`config.mk`:
```
export PLATFORM = asap7
export DESIGN_NAME = spi_reg_bank
export DESIGN_NICKNAME = d
export VERILOG_FILES = /design/src/rtl/spi_reg_pkg.sv /design/src/rtl/input_sync.sv /design/src/rtl/spi_reg_bank.sv
export SDC_FILE = /design/constraint.sdc
export NUM_CORES = 1
export LEC_CHECK = 0
export BUFFER_PORTS_ARGS = -buffer_cell BUFx2_ASAP7_75t_R
export CAP_MARGIN = 0
export CORE_ASPECT_RATIO = 0.8
export CORE_MARGIN = 1
export CORE_UTILIZATION = 42
export CORNER = BC
export DETAILED_ROUTE_END_ITERATION = 7
export SLEW_MARGIN = 30
export SYNTH_ARGS = -nofsm -noshare
export SYNTH_HDL_FRONTEND = slang
export SYNTH_SLANG_ARGS = --single-unit
```
`constraint.sdc`:
```
# times in ps, capacitances in fF
create_clock -name clk -period 420 [get_ports clk]
set_input_delay 42 -clock clk [delete_from_list [all_inputs] [get_ports clk]]
set_output_delay 42 -clock clk [all_outputs]
set_load 10 [all_outputs]
```
`src/rtl/spi_reg_pkg.sv`:
```
// Shared constants and FSM state type for the SPI configuration register bank.
// Latency: n/a (declarations only).
// Backpressure: n/a.
package spi_reg_pkg;

  // Register map
  localparam logic [6:0] ADDR_EN_OUT_LO = 7'h00;
  localparam logic [6:0] ADDR_EN_OUT_HI = 7'h01;
  localparam logic [6:0] ADDR_EN_PWM_LO = 7'h02;
  localparam logic [6:0] ADDR_EN_PWM_HI = 7'h03;
  localparam logic [6:0] ADDR_DUTY      = 7'h04;
  localparam logic [6:0] ADDR_MAX       = 7'h04;

  // Frame geometry; the bit counter saturates one past a full frame to flag overflow
  localparam int         FRAME_BITS = 16;
  localparam logic [4:0] CNT_FULL   = 5'(FRAME_BITS);
  localparam logic [4:0] CNT_OVF    = 5'(FRAME_BITS + 1);

  typedef enum logic [1:0] {
    IDLE,
    SHIFT,
    COMMIT
  } state_t;

endpackage

```
`src/rtl/input_sync.sv`:
```
// N-flop synchronizer for one asynchronous input bit, resetting to RESET_VAL.
// Latency: STAGES clk cycles from pin to q.
// Backpressure: none; free-running sampler.
module input_sync #(
  parameter int   STAGES    = 2,
  parameter logic RESET_VAL = 1'b0
) (
  input  logic clk,
  input  logic rst_n,
  input  logic d,
  output logic q
);

  logic [STAGES-1:0] sync_q;

  // Shift the pin value down the flop chain
  always_ff @(posedge clk or negedge rst_n) begin
    if (!rst_n) sync_q <= {STAGES{RESET_VAL}};
    else        sync_q <= {sync_q[STAGES-2:0], d};
  end

  assign q = sync_q[STAGES-1];

endmodule

```
`src/rtl/spi_reg_bank.sv`:
```
// SPI mode-0 write-only slave decoding 16-bit frames into five 8-bit PWM control registers.
// Latency: register update and wr_strobe 4 clk edges after ncs high is first sampled (+1 per extra sync stage).
// Backpressure: none; the controller must honour the SCLK/nCS timing limits.
module spi_reg_bank
  import spi_reg_pkg::*;
#(
  parameter int SYNC_STAGES = 2
) (
  input  logic       clk,
  input  logic       rst_n,
  input  logic       sclk,
  input  logic       copi,
  input  logic       ncs,
  output logic [7:0] en_reg_out_7_0,
  output logic [7:0] en_reg_out_15_8,
  output logic [7:0] en_reg_pwm_7_0,
  output logic [7:0] en_reg_pwm_15_8,
  output logic [7:0] pwm_duty_cycle,
  output logic       wr_strobe
);

  logic sclk_s, copi_s, ncs_s;
  logic sclk_d, copi_d, ncs_d;
  logic sclk_rise_q, ncs_rise_q, ncs_fall_q;
  logic [SYNC_STAGES-1:0] warm;
  logic ncs_armed;

  state_t      state;
  logic [15:0] shreg;
  logic [4:0]  bit_cnt;

  input_sync #(.STAGES(SYNC_STAGES), .RESET_VAL(1'b0)) u_sync_sclk (
    .clk(clk), .rst_n(rst_n), .d(sclk), .q(sclk_s));
  input_sync #(.STAGES(SYNC_STAGES), .RESET_VAL(1'b0)) u_sync_copi (
    .clk(clk), .rst_n(rst_n), .d(copi), .q(copi_s));
  input_sync #(.STAGES(SYNC_STAGES), .RESET_VAL(1'b1)) u_sync_ncs (
    .clk(clk), .rst_n(rst_n), .d(ncs), .q(ncs_s));

  // Edge detection on the synced inputs; copi is delayed to stay aligned with the sclk edge pulse
  always_ff @(posedge clk or negedge rst_n) begin
    if (!rst_n) begin
      sclk_d      <= 1'b0;
      copi_d      <= 1'b0;
      ncs_d       <= 1'b1;
      sclk_rise_q <= 1'b0;
      ncs_rise_q  <= 1'b0;
      ncs_fall_q  <= 1'b0;
    end else begin
      sclk_d      <= sclk_s;
      copi_d      <= copi_s;
      ncs_d       <= ncs_s;
      sclk_rise_q <= sclk_s & ~sclk_d;
      ncs_rise_q  <= ncs_s & ~ncs_d;
      ncs_fall_q  <= ~ncs_s & ncs_d;
    end
  end

  // After reset the synchronizer holds its reset value, not a real pin sample; only arm frame
  // detection once a genuine high nCS has been seen, so an already-low nCS cannot start a frame
  always_ff @(posedge clk or negedge rst_n) begin
    if (!rst_n) begin
      warm      <= '0;
      ncs_armed <= 1'b0;
    end else begin
      warm      <= {warm[SYNC_STAGES-2:0], 1'b1};
      ncs_armed <= ncs_armed | (warm[SYNC_STAGES-1] & ncs_s);
    end
  end

  // Frame FSM: collect bits while selected, commit a qualified write after deselect
  always_ff @(posedge clk or negedge rst_n) begin
    if (!rst_n) begin
      state           <= IDLE;
      shreg           <= '0;
      bit_cnt         <= '0;
      wr_strobe       <= 1'b0;
      en_reg_out_7_0  <= '0;
      en_reg_out_15_8 <= '0;
      en_reg_pwm_7_0  <= '0;
      en_reg_pwm_15_8 <= '0;
      pwm_duty_cycle  <= '0;
    end else begin
      wr_strobe <= 1'b0;
      unique case (state)
        IDLE: begin
          if (ncs_fall_q && ncs_armed) begin
            shreg   <= '0;
            bit_cnt <= '0;
            state   <= SHIFT;
          end
        end
        SHIFT: begin
          // Deselect wins over a coincident sclk edge
          if (ncs_rise_q) begin
            state <= COMMIT;
          end else if (sclk_rise_q) begin
            shreg <= {shreg[14:0], copi_d};
            if (bit_cnt != CNT_OVF) bit_cnt <= bit_cnt + 5'd1;
          end
        end
        COMMIT: begin
          if (bit_cnt == CNT_FULL && shreg[15] && shreg[14:8] <= ADDR_MAX) begin
            wr_strobe <= 1'b1;
            case (shreg[14:8])
              ADDR_EN_OUT_LO: en_reg_out_7_0  <= shreg[7:0];
              ADDR_EN_OUT_HI: en_reg_out_15_8 <= shreg[7:0];
              ADDR_EN_PWM_LO: en_reg_pwm_7_0  <= shreg[7:0];
              ADDR_EN_PWM_HI: en_reg_pwm_15_8 <= shreg[7:0];
              ADDR_DUTY:      pwm_duty_cycle  <= shreg[7:0];
              default: ;
            endcase
          end
          state <= IDLE;
        end
        default: state <= IDLE;
      endcase
    end
  end

endmodule

```
======== Word-level counts from Yosys, hierarchy flattened ========
Index checks and enable logic that the tools add are counted.
Widths: inputs -> output; s select.
cells by class
  $add $sub $neg .......................... 1
  $lt $le $gt $ge ......................... 1
  muxes and demuxes ....................... 14
  eq/ne operators ......................... 13
  bitwise gates (word level) .............. 8
  reductions and logical operators ........ 14
operators with widths
  kind                 count
  $mux 16              3
  $pmux 16 s2          1
  $mux 5               4
  $reduce_and 3->1     5
  $eq 7x2->1 const B   2
  $ne 2x2->1 const B   5
  $pmux 5 s2           1
  $eq 7x1->1 const B   1
  $eq 7x3->1 const B   1
  $le 7x3->1 const B   1
  $logic_not 7->1      1
  $add 5x1->5 const B  1
  $eq 5x5->1 const B   1
  $ne 5x5->1 const B   1
  $reduce_and 5->1     1
  $and 1x1->1          4
  $mux 2               2
  $pmux 2 s2           1
  $reduce_and 4->1     1
  $logic_and 1x1->1    3
  $not 1->1            3
  $eq 2x1->1 const B   1
  $eq 2x2->1 const B   1
  $logic_not 2->1      1
  4 further kinds      5
word-level totals
  register bits ........................... 79
  input bits .............................. 5
  output and inout port bits .............. 41
  word-level logic and storage cells ...... 71

======== Longest topological paths before layout ========
Gate-level depths: netlist of run 1.
  depth after elaboration ................. 5
  gate-level depth with buffers ........... 7
  mapped depth without buffers ............ 4

======== By module ========
From an unflattened synthesis of run 1, not the netlist that was laid out.
unflattened totals
  cell total of the unflattened synthesis .. 350
  area total of the unflattened synthesis .. 54.267 um^2
modules (own cells, without submodules)
  module        cells each  instances  sequential area each (um^2)  area each (um^2)
  spi_reg_bank  335         1          27.673                       51.424
  input_sync    5           3          0.758                        0.948

======== Worst setup path after synthesis of run 1 ========
OpenSTA, ideal clock, no wires.
  path type ............................... register to register
  start point ............................. register state[1]
  end point ............................... register en_reg_out_15_8[0]
  stages on the path, launching flop included .. 7
  data arrival time ....................... 178.3 ps
  data required time ...................... 405.0 ps
  path buffers ............................ 2
  library setup time ...................... 15.0 ps
  clock period less this slack ............ 193.3 ps
  slack ................................... 226.7 ps
  path through ............................ DFFASRHQNx1 OR2x2 OR5x1 BUFx3 OR5x1 BUFx6f AOI21x1
on the way
  longest elaborated chain between the ends .. 2
RTL lines
  item                               line                 source
  from (decl)                        spi_reg_bank.sv:28   state_t state;
  from (signal assigned)             spi_reg_bank.sv:73   state <= IDLE;
  from (signal assigned)             spi_reg_bank.sv:89   state <= SHIFT;
  from (signal assigned)             spi_reg_bank.sv:95   state <= COMMIT;
  $eq 2x2->1                         spi_reg_bank.sv:84   unique case (state)
  $reduce_and 3->1 (no source line)  n/a
  to (signal assigned)               spi_reg_bank.sv:106  ADDR_EN_OUT_HI: en_reg_out_15_8 <= shreg[7:0];
  to (decl)                          spi_reg_bank.sv:15   output logic [7:0] en_reg_out_15_8,
No other way between the ends.
A chain may end at the register's enable or synchronous reset.

======== Worst setup path after layout of run 1 ========
  start point ............................. register state[1]
  end point ............................... register bit_cnt[0]
on the way
  longest elaborated chain between the ends .. 3
  elaborated cells between the ends (all ways) .. 9
  classes of those cells .................. eq/ne: 5; mux: 1; reduce/logical: 3
RTL lines
  item                                                              line                source
  $eq 2x1->1 or $logic_not 2->1 (tied branches)                     spi_reg_bank.sv:84
  $ne 2x2->1 (no source line) or $reduce_bool 2->1 (tied branches)  n/a
  $reduce_and 5->1 (no source line)                                 n/a
  to (signal assigned)                                              spi_reg_bank.sv:98  if (bit_cnt != CNT_OVF) bit_cnt <= bit_cnt + 5'd1;
  to (decl)                                                         spi_reg_bank.sv:30  logic [4:0] bit_cnt;
Several ways; a longest one is shown, not always the timed one.

==> results.toml, run 1 <==
[route]
dr_total_vias = 3398
antenna_left = 0
drcViolationCount = 0
routed_via_density = 6.363
detail_route.first_pass.iterations = 3
drt_iter0_drc = 86
route.final.wire_length_um = 965
drt-wirelength-per-cell_um = 1.807

[power_and_ir_drop]
peak_supply_drop_mv = 2.223
finalPower_uw = 462.7
powerDensity_nw_per_um2 = 7335
leakage_nw = 27.34

[sta]
hold_viol_final = 0
rsz0062_at_grt = "false"
hold_slack_ps = 10.18
slew-limit-headroom = 0.6591
fmax_mhz = 3726
final-max-slew-violation-count = 0
final.setup_skew_ps = 3.452
post-route-period-util = 0.6391
setup_viol = 0
worst_slack_ps = 151.6
setup-tns-final_ps = 0
final.min_clock_period_ps = 268.4
max_slew.worst_pin.slew_ps = 109.1

[final_layout]
post_route_cells_drive_above_1_share = 0.2435
insertedDiodeCount = 0
synthToLayoutAreaGrowth_pct = 17.45
finalInstanceArea_um2 = 63.09
nets = 460

[place]
port_buffers = 45
gpl.final_weighted_congestion = 0.5221
hpwlAfterDp_um = 646.1
placedInstanceArea_um2 = 60.08
place_ws_ps = 157.6

[synth]
syn-cell-area_um2 = 53.71
synth_seq_cells = 79
synth-seq-area-share = 0.5575
synthesis.instances = 340
syn-mean-instance-area_um2 = 0.1580
yosys_warnings = 1
netlist-cell-type-count = 25

[critical_path]
setup.reg_to_reg.worst_slack_ps = 152
timing.critical_path.to_type = "flop"
worst_path_required_ps = 455
worstPathArrival_ps = 303
worst_setup_sp_type = "flop"
maximum_fanout_encountered_on_the_critical_timing_path = 25
timing.setup.critical_path_class = "reg -> reg"

[flow_run]
cap_viol_max_count = 0

[hold_path]
holdCritPathClass = "in -> async"

[cts]
cts_sinks = 79
post_cts_hold_buffer_count = 3
cts_inserted_buffers = 9
clock-root-buffer = "BUFx4_ASAP7_75t_R"
cts-resized-gates = 0
tritoncts = "done"
post_cts.repair.setup_buffers = 0
cts.clk_slew.worst_paths_ps = 19
clock_latency_ps = 48
htree_num_levels = 3
cts_max_path_buffers = 2

[global_route]
overflow_after_grt = 0
pin_count_of_the_biggest_net_entering_global_routing = 62
first_global_vias = 3001
grt_usage = 0.06921
global_route_wire_length_before_repair_mm = 1.557

[floorplanning]
die_w_um = 14.64
design.core.area_um2 = 125.7
row_count = 37
io-pin-count = 46
die-height_um = 12.11
floorplan.initialDensity = 0.4273
die_area_um2 = 177.4

[status]
status = "finished, final reports clean"
-- cell usage after synthesis --
| cell | number | area (µm²) |
|---|---|---|
| AND2x2_ASAP7_75t_R | 6 | 0.5249 |
| AND3x1_ASAP7_75t_R | 21 | 1.837 |
| AND4x1_ASAP7_75t_R | 4 | 0.4082 |
| AND5x2_ASAP7_75t_R | 3 | 0.8748 |
| AO21x1_ASAP7_75t_R | 2 | 0.1750 |
| AOI21x1_ASAP7_75t_R | 40 | 4.666 |
| AOI22x1_ASAP7_75t_R | 3 | 0.4374 |
| BUFx2_ASAP7_75t_R | 19 | 1.385 |
| BUFx3_ASAP7_75t_R | 7 | 0.6124 |
| BUFx4f_ASAP7_75t_R | 1 | 0.1166 |
| BUFx6f_ASAP7_75t_R | 4 | 0.5832 |
| DFFASRHQNx1_ASAP7_75t_R | 79 | 29.95 |
| INVx1_ASAP7_75t_R | 59 | 2.581 |
| NAND2x1_ASAP7_75t_R | 5 | 0.4374 |
| NAND2x2_ASAP7_75t_R | 1 | 0.1458 |
| NAND3x1_ASAP7_75t_R | 1 | 0.1604 |
| NOR2x1_ASAP7_75t_R | 4 | 0.3499 |
| OA21x2_ASAP7_75t_R | 27 | 2.756 |
| OAI21x1_ASAP7_75t_R | 21 | 2.449 |
| OR2x2_ASAP7_75t_R | 2 | 0.1750 |
| OR3x1_ASAP7_75t_R | 5 | 0.4374 |
| OR4x1_ASAP7_75t_R | 21 | 2.143 |
| OR4x2_ASAP7_75t_R | 1 | 0.1166 |
| OR5x1_ASAP7_75t_R | 3 | 0.3499 |
| TIEHIx1_ASAP7_75t_R | 1 | 0.04374 |
-- cell families (layout without fill, tap and decap cells) --
family                 after synthesis  count (layout)  synth area share
AO/OA/AOI/OAI                       93              93            0.1952
AND/OR/NAND/NOR                     77              77            0.1482
flip-flops                          79              79            0.5575
buffers and inverters               90             131           0.09826
other                                1              80         0.0008143
-- cells in the final DEF, fill, tap and decap left out, types with 5 or more instances in the layout --
master and count:
OR3x1_ASAP7_75t_R 5, DFFASRHQNx1_ASAP7_75t_R 79, OR4x1_ASAP7_75t_R 21, AND3x1_ASAP7_75t_R 21
BUFx4_ASAP7_75t_R 9, OA21x2_ASAP7_75t_R 27, AOI21x1_ASAP7_75t_R 40, NAND2x1_ASAP7_75t_R 5
BUFx2_ASAP7_75t_R 53, TIEHIx1_ASAP7_75t_R 80, INVx1_ASAP7_75t_R 59, AND2x2_ASAP7_75t_R 6
OAI21x1_ASAP7_75t_R 21
-- state kept, by name (all words and copies together) (netlist names), 2 cells and up --
| signal | count |
|---|---|
| shreg | 16 |
| en_reg_out_15_8 | 8 |
| en_reg_out_7_0 | 8 |
| en_reg_pwm_15_8 | 8 |
| en_reg_pwm_7_0 | 8 |
| pwm_duty_cycle | 8 |
| bit_cnt | 5 |
| state | 2 |
| u_sync_copi.sync_q | 2 |
| u_sync_ncs.sync_q | 2 |
| u_sync_sclk.sync_q | 2 |
| warm | 2 |
-- final timing paths --
check | from | end | cells after the start
setup / recovery | state[1] | bit_cnt[0] | 4
hold / removal | rst_n | pwm_duty_cycle[4] | 2
setup reg to reg | state[1] | bit_cnt[0] | 4
hold reg to reg | u_sync_copi.sync_q[0] | u_sync_copi.sync_q[1] | 1
max in group asynchronous | rst_n | pwm_duty_cycle[6] | 4
min in group clk | ncs | u_sync_ncs.sync_q[0] | 3
-- critical path, stage by stage, from the launching register on --
cell and delay (ps):
DFFASRHQNx1_ASAP7_75t_R 54, INVx1_ASAP7_75t_R 47, OR4x2_ASAP7_75t_R 75, NAND2x2_ASAP7_75t_R 54, AO21x1_ASAP7_75t_R 19
-- final cells by class --
| cell class | instances | area, µm² |
|---|---|---|
| tie cells | 80 | 3.499 |
| clock buffers | 13 | 1.633 |
| clock inverters | 3 | 0.2770 |
| well taps | 74 | 2.158 |
| multi-input cells | 170 | 18.44 |
| flip-flops and latches | 79 | 29.95 |
| fillers | 654 | 62.61 |
| repair buffers | 56 | 4.549 |
| inverters | 59 | 2.581 |
-- per-layer routing --
| metal | up-vias | wire, µm | track usage |
|---|---|---|---|
| M3 | 178 | 451 | 0.1228 |
| M2 | 1914 | 400 | 0.1706 |
| M7 | - | 0 | 0 |
| M4 | 31 | 87 | 0.03183 |
| M5 | 0 | 27 | 0.01904 |
| M6 | 0 | 0 | 0 |
| M1 | 1275 | - | - |
-- stage by stage --
step	utilization	instances
floorplan	-	419
global placement	0.4780	509
detailed placement	0.4780	509
CTS	0.4950	528
global route	0.5019	534
finish	0.5019	534
-- power by group --
part | switching, mW | internal [mW] | leakage, nW
Combinational | 0.0359 | 0.0220 | 17.6
Sequential | 0.0202 | 0.181 | 8.16
Clock | 0.102 | 0.102 | 1.55
No activity file was read; power rests on OpenSTA's default activity.
==> run 2, diff against run 1 <==
==> constraint.sdc (replaced) <==
# times in ps, capacitances in fF
create_clock -name clk -period 250 [get_ports clk]
set_input_delay 25 -clock clk [delete_from_list [all_inputs] [get_ports clk]]
set_output_delay 25 -clock clk [all_outputs]
set_load 10 [all_outputs]
==> run 2 against run 1 <==
Net effect: sequential share of layout area is 0.27 points lower; critical endpoint is now shreg[5]; non-clock buffer count increased by 7; largest cell class unchanged; via count up 0.68%; worst setup slack lost 110 ps; clock-buffer cell count rose by 2.
==> results.toml, run 2 (synthesis results as in run 1) <==
[route]
dr_total_vias = 3421
drt_iter0_drc = 115
drcViolationCount = 0
antenna_left = 0
m4_wirelength_um = 78
routed_via_density = 6.323
route.final.wire_length_um = 985
detail_route.first_pass.iterations = 4
drt-wirelength-per-cell_um = 1.821
m3RoutedLength_um = 470
routedLengthm2_um = 411

[sta]
worst_slack_ps = 36.99
post-route-period-util = 0.8521
fmax_mhz = 4695
final-max-slew-violation-count = 0
hold_viol_final = 0
slew-limit-headroom = 0.6686
final.min_clock_period_ps = 213.0
max_slew.worst_pin.slew_ps = 106.0
hold_slack_ps = 3.858
setup_viol = 0
final.setup_skew_ps = 3.156
rsz0062_at_grt = "false"
setup-tns-final_ps = 0

[place]
hpwlAfterDp_um = 677.4
gpl.final_weighted_congestion = 0.5199
place_ws_ps = 42.12
port_buffers = 45
placed_cells = 515

[final_layout]
final_cells = 541
post_route_cells_drive_above_1_share = 0.2548
synthToLayoutAreaGrowth_pct = 18.13
largest_register = "shreg"
max_ffs_per_register = 16
layout.cells.most_common_list = "TIEHIx1_ASAP7_75t_R (80), DFFASRHQNx1_ASAP7_75t_R (79), INVx1_ASAP7_75t_R (59), BUFx2_ASAP7_75t_R (56), AOI21x1_ASAP7_75t_R (40)"
final_common_cell = "TIEHIx1_ASAP7_75t_R"
insertedDiodeCount = 0
nets = 467

[floorplanning]
die-height_um = 12.11
die_area_um2 = 177.4
floorplan.initialDensity = 0.4273
die_w_um = 14.64
row_count = 37
io-pin-count = 46
design.core.area_um2 = 125.7

[global_route]
overflow_after_grt = 0
first_global_vias = 3145
global_route_wire_length_before_repair_mm = 1.609
grt_usage = 0.07160
pin_count_of_the_biggest_net_entering_global_routing = 36

[critical_path]
timing.critical_path.to_type = "flop"
maximum_fanout_encountered_on_the_critical_timing_path = 25
worstPathArrival_ps = 255
worst_path_required_ps = 292
timing.setup.critical_path_class = "reg -> reg"
worst_setup_sp_type = "flop"

[flow_run]
cap_viol_max_count = 0

[cts]
htree_num_levels = 3
cts_inserted_buffers = 9
clock-root-buffer = "BUFx4_ASAP7_75t_R"
clock_latency_ps = 48
cts_sinks = 79
post_cts.repair.setup_buffers = 0
tritoncts = "done"
cts.clk_slew.worst_paths_ps = 18
cts_max_path_buffers = 2
cts-resized-gates = 0

[power_and_ir_drop]
powerDensity_nw_per_um2 = 12640
leakage_nw = 27.57
peak_supply_drop_mv = 3.731

[status]
status = "finished, final reports clean"

[hold_path]
holdCritPathClass = "in -> async"
run 2: per-stage QoR:
step / power [mW] / instance area [µm²] / utilization
2_1_floorplan: 0.4410 / 57.17 / -
3_3_place_gp: 0.4464 / 60.67 / 0.4827
3_5_place_dp: 0.4468 / 60.67 / 0.4827
4_1_cts: 0.8096 / 63.45 / 0.5048
5_1_grt: 0.8329 / 63.45 / 0.5048
6_report: 0.8021 / 63.45 / 0.5048
run 2: worst paths after layout:
kind | startpoint | to | slack [ps] | cells after the start
setup reg to reg | state[1] | shreg[5] | 37 | 5
max in group asynchronous | rst_n | en_reg_pwm_15_8[1] | 182 | 3
hold reg to reg | u_sync_copi.sync_q[1] | copi_d | 29 | 1
setup / recovery | state[1] | shreg[5] | 37 | 5
min in group clk | ncs | u_sync_ncs.sync_q[0] | 10 | 4
hold / removal | rst_n | sclk_rise_q | 4 | 2
run 2: where the power goes:
part | total (mW) | internal (mW) | switching, mW
sequential | 0.332 | 0.305 | 0.0272
clock | 0.360 | 0.200 | 0.160
combinational | 0.110 | 0.0405 | 0.0695
total | 0.802 | 0.545 | 0.257
run 2: critical path, stage by stage, from the launching register on:
cell and delay (ps):
DFFASRHQNx1_ASAP7_75t_R 53, INVx1_ASAP7_75t_R 18, OR4x2_ASAP7_75t_R 62, NAND2x2_ASAP7_75t_R 24, BUFx3_ASAP7_75t_R 31, OAI21x1_ASAP7_75t_R 10
run 2: timing repair:
action / in CTS / in global routing
hold endpoints to repair: 28 / 0
hold buffers: 10 / 0
setup endpoints to repair: 0 / 0
run 2: cell type report:
| cell class | instances | area (µm²) |
|---|---|---|
| fill | 660 | 62.24 |
| sequential | 79 | 29.95 |
| multi-input combinational | 170 | 18.44 |
| timing repair buffer | 63 | 4.768 |
| tie | 80 | 3.499 |
| inverter | 59 | 2.581 |
| tap | 74 | 2.158 |
| clock buffer | 15 | 1.983 |
| clock inverter | 1 | 0.07290 |
run 2: layer usage:
| layer | up-vias | global-route usage | part of all wire |
|---|---|---|---|
| M7 | - | 0 | 0 |
| M6 | 0 | 0 | 0 |
| M5 | 0 | 0.01788 | 0.024 |
| M4 | 31 | 0.03205 | 0.079 |
| M3 | 154 | 0.1334 | 0.48 |
| M2 | 1947 | 0.1709 | 0.42 |
| M1 | 1289 | - | - |
==> run 3, diff against run 2 <==
--- a/config.mk
+++ b/config.mk
@@ -11,7 +11,9 @@
 export CORE_MARGIN = 1
 export CORE_UTILIZATION = 42
 export CORNER = BC
+export CTS_BUF_LIST = BUFx16f_ASAP7_75t_R
 export DETAILED_ROUTE_END_ITERATION = 7
+export GPL_TIMING_DRIVEN = 0
 export SLEW_MARGIN = 30
 export SYNTH_ARGS = -nofsm -noshare
 export SYNTH_HDL_FRONTEND = slang
==> run 3 against run 2 <==
Net effect: wire length rose by 1.6%; die area did not move; final area rose by 4.5%; hold slack improved by 6.0 ps; non-clock buffer count rose by 19; sequential cell count did not move; combinational power rose by 32%; largest cell class unchanged; first-iteration DRC count fell by 7.8%; critical endpoint is now shreg[12]; final cell count rose by 3.3%; power rose by 24%; maximum frequency rose by 1.4%; global-route usage rose by 0.18 points.
==> results.toml, run 3 (synthesis results as in run 1) <==
[cts]
cts_inserted_buffers = 9
post_cts_hold_buffer_count = 6
htree_num_levels = 3
clock-root-buffer = "BUFx16f_ASAP7_75t_R"
cts_sinks = 79
cts-resized-gates = 0
tritoncts = "done"
clock_latency_ps = 38
post_cts.repair.setup_buffers = 0
cts.clk_slew.worst_paths_ps = 9
cts_max_path_buffers = 2

[place]
port_buffers = 45
gpl.final_weighted_congestion = 0.5240
hpwlAfterDp_um = 691.2
place_ws_ps = 45.55

[sta]
max_slew.worst_pin.slew_ps = 213.5
final.min_clock_period_ps = 210.1
rsz0062_at_grt = "false"
final-max-slew-violation-count = 0
post-route-period-util = 0.8404
slew-limit-headroom = 0.3328
setup_viol = 0
final.setup_skew_ps = 3.727
hold_viol_final = 0
worst_slack_ps = 39.90
setup-tns-final_ps = 0
fmax_mhz = 4760

[floorplanning]
row_count = 37
die-height_um = 12.11
die_area_um2 = 177.4
floorplan.initialDensity = 0.4273
die_w_um = 14.64
io-pin-count = 46
design.core.area_um2 = 125.7

[power_and_ir_drop]
leakage_nw = 31.87
share_comb_of_total_power = 0.146
finalPower_uw = 995.7
power.switching_uw = 300.8
p_seq_frac = 0.318
clock_power_share = 0.536
p_sw_frac = 0.3021
peak_supply_drop_mv = 5.568
intPower_uw = 694.9
powerDensity_nw_per_um2 = 15020

[final_layout]
nets = 486
layout.filler_cells = 680
insertedDiodeCount = 0
synthToLayoutAreaGrowth_pct = 23.45
layout.cells.most_common_list = "TIEHIx1_ASAP7_75t_R (80), DFFASRHQNx1_ASAP7_75t_R (79), BUFx2_ASAP7_75t_R (69), INVx1_ASAP7_75t_R (61), AOI21x1_ASAP7_75t_R (40)"
final_common_cell = "TIEHIx1_ASAP7_75t_R"
largest_register = "shreg"
max_ffs_per_register = 16
post_route_cells_drive_above_1_share = 0.2784

[critical_path]
worst_setup_sp_type = "flop"
setup.reg_to_reg.worst_slack_ps = 40
worstRegToRegCells = 6
reg2reg_from = "state[1]"
timing.critical_path.to_type = "flop"
timing.setup.critical_path_class = "reg -> reg"
worst_path_most_repeated_cell = "BUFx3_ASAP7_75t_R"
critical-path-max-stage-delay_ps = 51
timing.critical_path.slowest_stage_cell = "DFFASRHQNx1_ASAP7_75t_R"
cp_cell_sequence = "INVx1 -> BUFx3 -> OR4x2 -> BUFx3 -> OR4x1 -> OAI21x1"
worst_r2r_endpoint = "shreg[12]"
worst_path_required_ps = 272
maximum_fanout_encountered_on_the_critical_timing_path = 10
worstPathArrival_ps = 232

[global_route]
global_route_wire_length_before_repair_mm = 1.635
groute.layer.m4.usage = 0.03115
grt_use_m3 = 0.1377
overflow_after_grt = 0
first_global_vias = 3221
grt.m2_usage = 0.1717
pin_count_of_the_biggest_net_entering_global_routing = 80
grt.busiest_layer = "M2"
grt_usage = 0.07343

[hold_path]
min_from = "copi"
holdCritPathClass = "in -> reg"
timing.hold.worst_endpoint = "u_sync_copi.sync_q[0]"
min_delay_path_depth = 3

[route]
route.final.wire_length_mm = 1.001
drcViolationCount = 0
m4_wirelength_um = 87
antenna_left = 0
routed_via_density = 6.320
drt_iter0_drc = 106
drt-wirelength-per-cell_um = 1.791
m3RoutedLength_um = 484
dr_total_vias = 3533
detail_route.first_pass.iterations = 4
routedLengthm2_um = 400

[status]
status = "finished, final reports clean"

[flow_run]
cap_viol_max_count = 0
run 3: changes by cell type in the layout (fill, tap and decap cells not counted), sizes merged:
cell,delta
BUF,+13
INV,+5
run 3: power by group through the flow:
stage | registers [mW] | clock network, mW | logic [mW]
floorplan | 0.320 | 0 | 0.121
global placement | 0.321 | 0 | 0.141
detailed placement | 0.321 | 0 | 0.143
CTS | 0.316 | 0.540 | 0.145
global route | 0.317 | 0.557 | 0.153
finish | 0.316 | 0.534 | 0.145
run 3: cell type report:
type	instances	area [µm²]	area share
repair buffers	51	3.732	0.05629
multi-input cells	170	18.44	0.2781
plain buffers	31	2.697	0.04068
tie cells	80	3.499	0.05277
clock buffers	9	2.887	0.04354
well taps	74	2.158	0.03254
flip-flops and latches	79	29.95	0.4516
clock inverters	6	0.3645	0.005497
inverters	59	2.581	0.03892
run 3: per-layer routing:
layer	part of all wire	vias up
M7	0	-
M6	0	0
M5	0.029	0
M4	0.087	40
M3	0.48	168
M2	0.40	1999
M1	-	1326
run 3: worst max path at each step:
stage | start | endpoint
2_1_floorplan | state[1] | en_reg_out_15_8[0]
3_3_place_gp | state[1] | en_reg_out_15_8[2]
3_5_place_dp | state[1] | shreg[14]
4_1_cts | state[1] | en_reg_out_15_8[2]
5_1_grt | state[1] | shreg[14]
6_report | state[1] | shreg[12]
run 3: critical path, delay by kind of cell (launching register included):
family                 cells  cell delay (ps)
AOI/OAI and AO/OA          1                7
buffers and inverters      3               58
DFF                        1               51
and+or+nand+nor            2               73
run 3: per-stage QoR:
| stage | hold slack [ps] | instance area (µm²) | util | cells |
|---|---|---|---|---|
| finish | 9.881 | 66.31 | 0.5275 | 559 |
| global route | 8.450 | 66.31 | 0.5275 | 559 |
| detailed placement | 26.12 | 62.62 | 0.4982 | 538 |
| global placement | 26.07 | 62.61 | 0.4981 | 538 |
| floorplan | -0.7917 | 57.17 | - | 419 |
| CTS | 8.567 | 66.31 | 0.5275 | 559 |
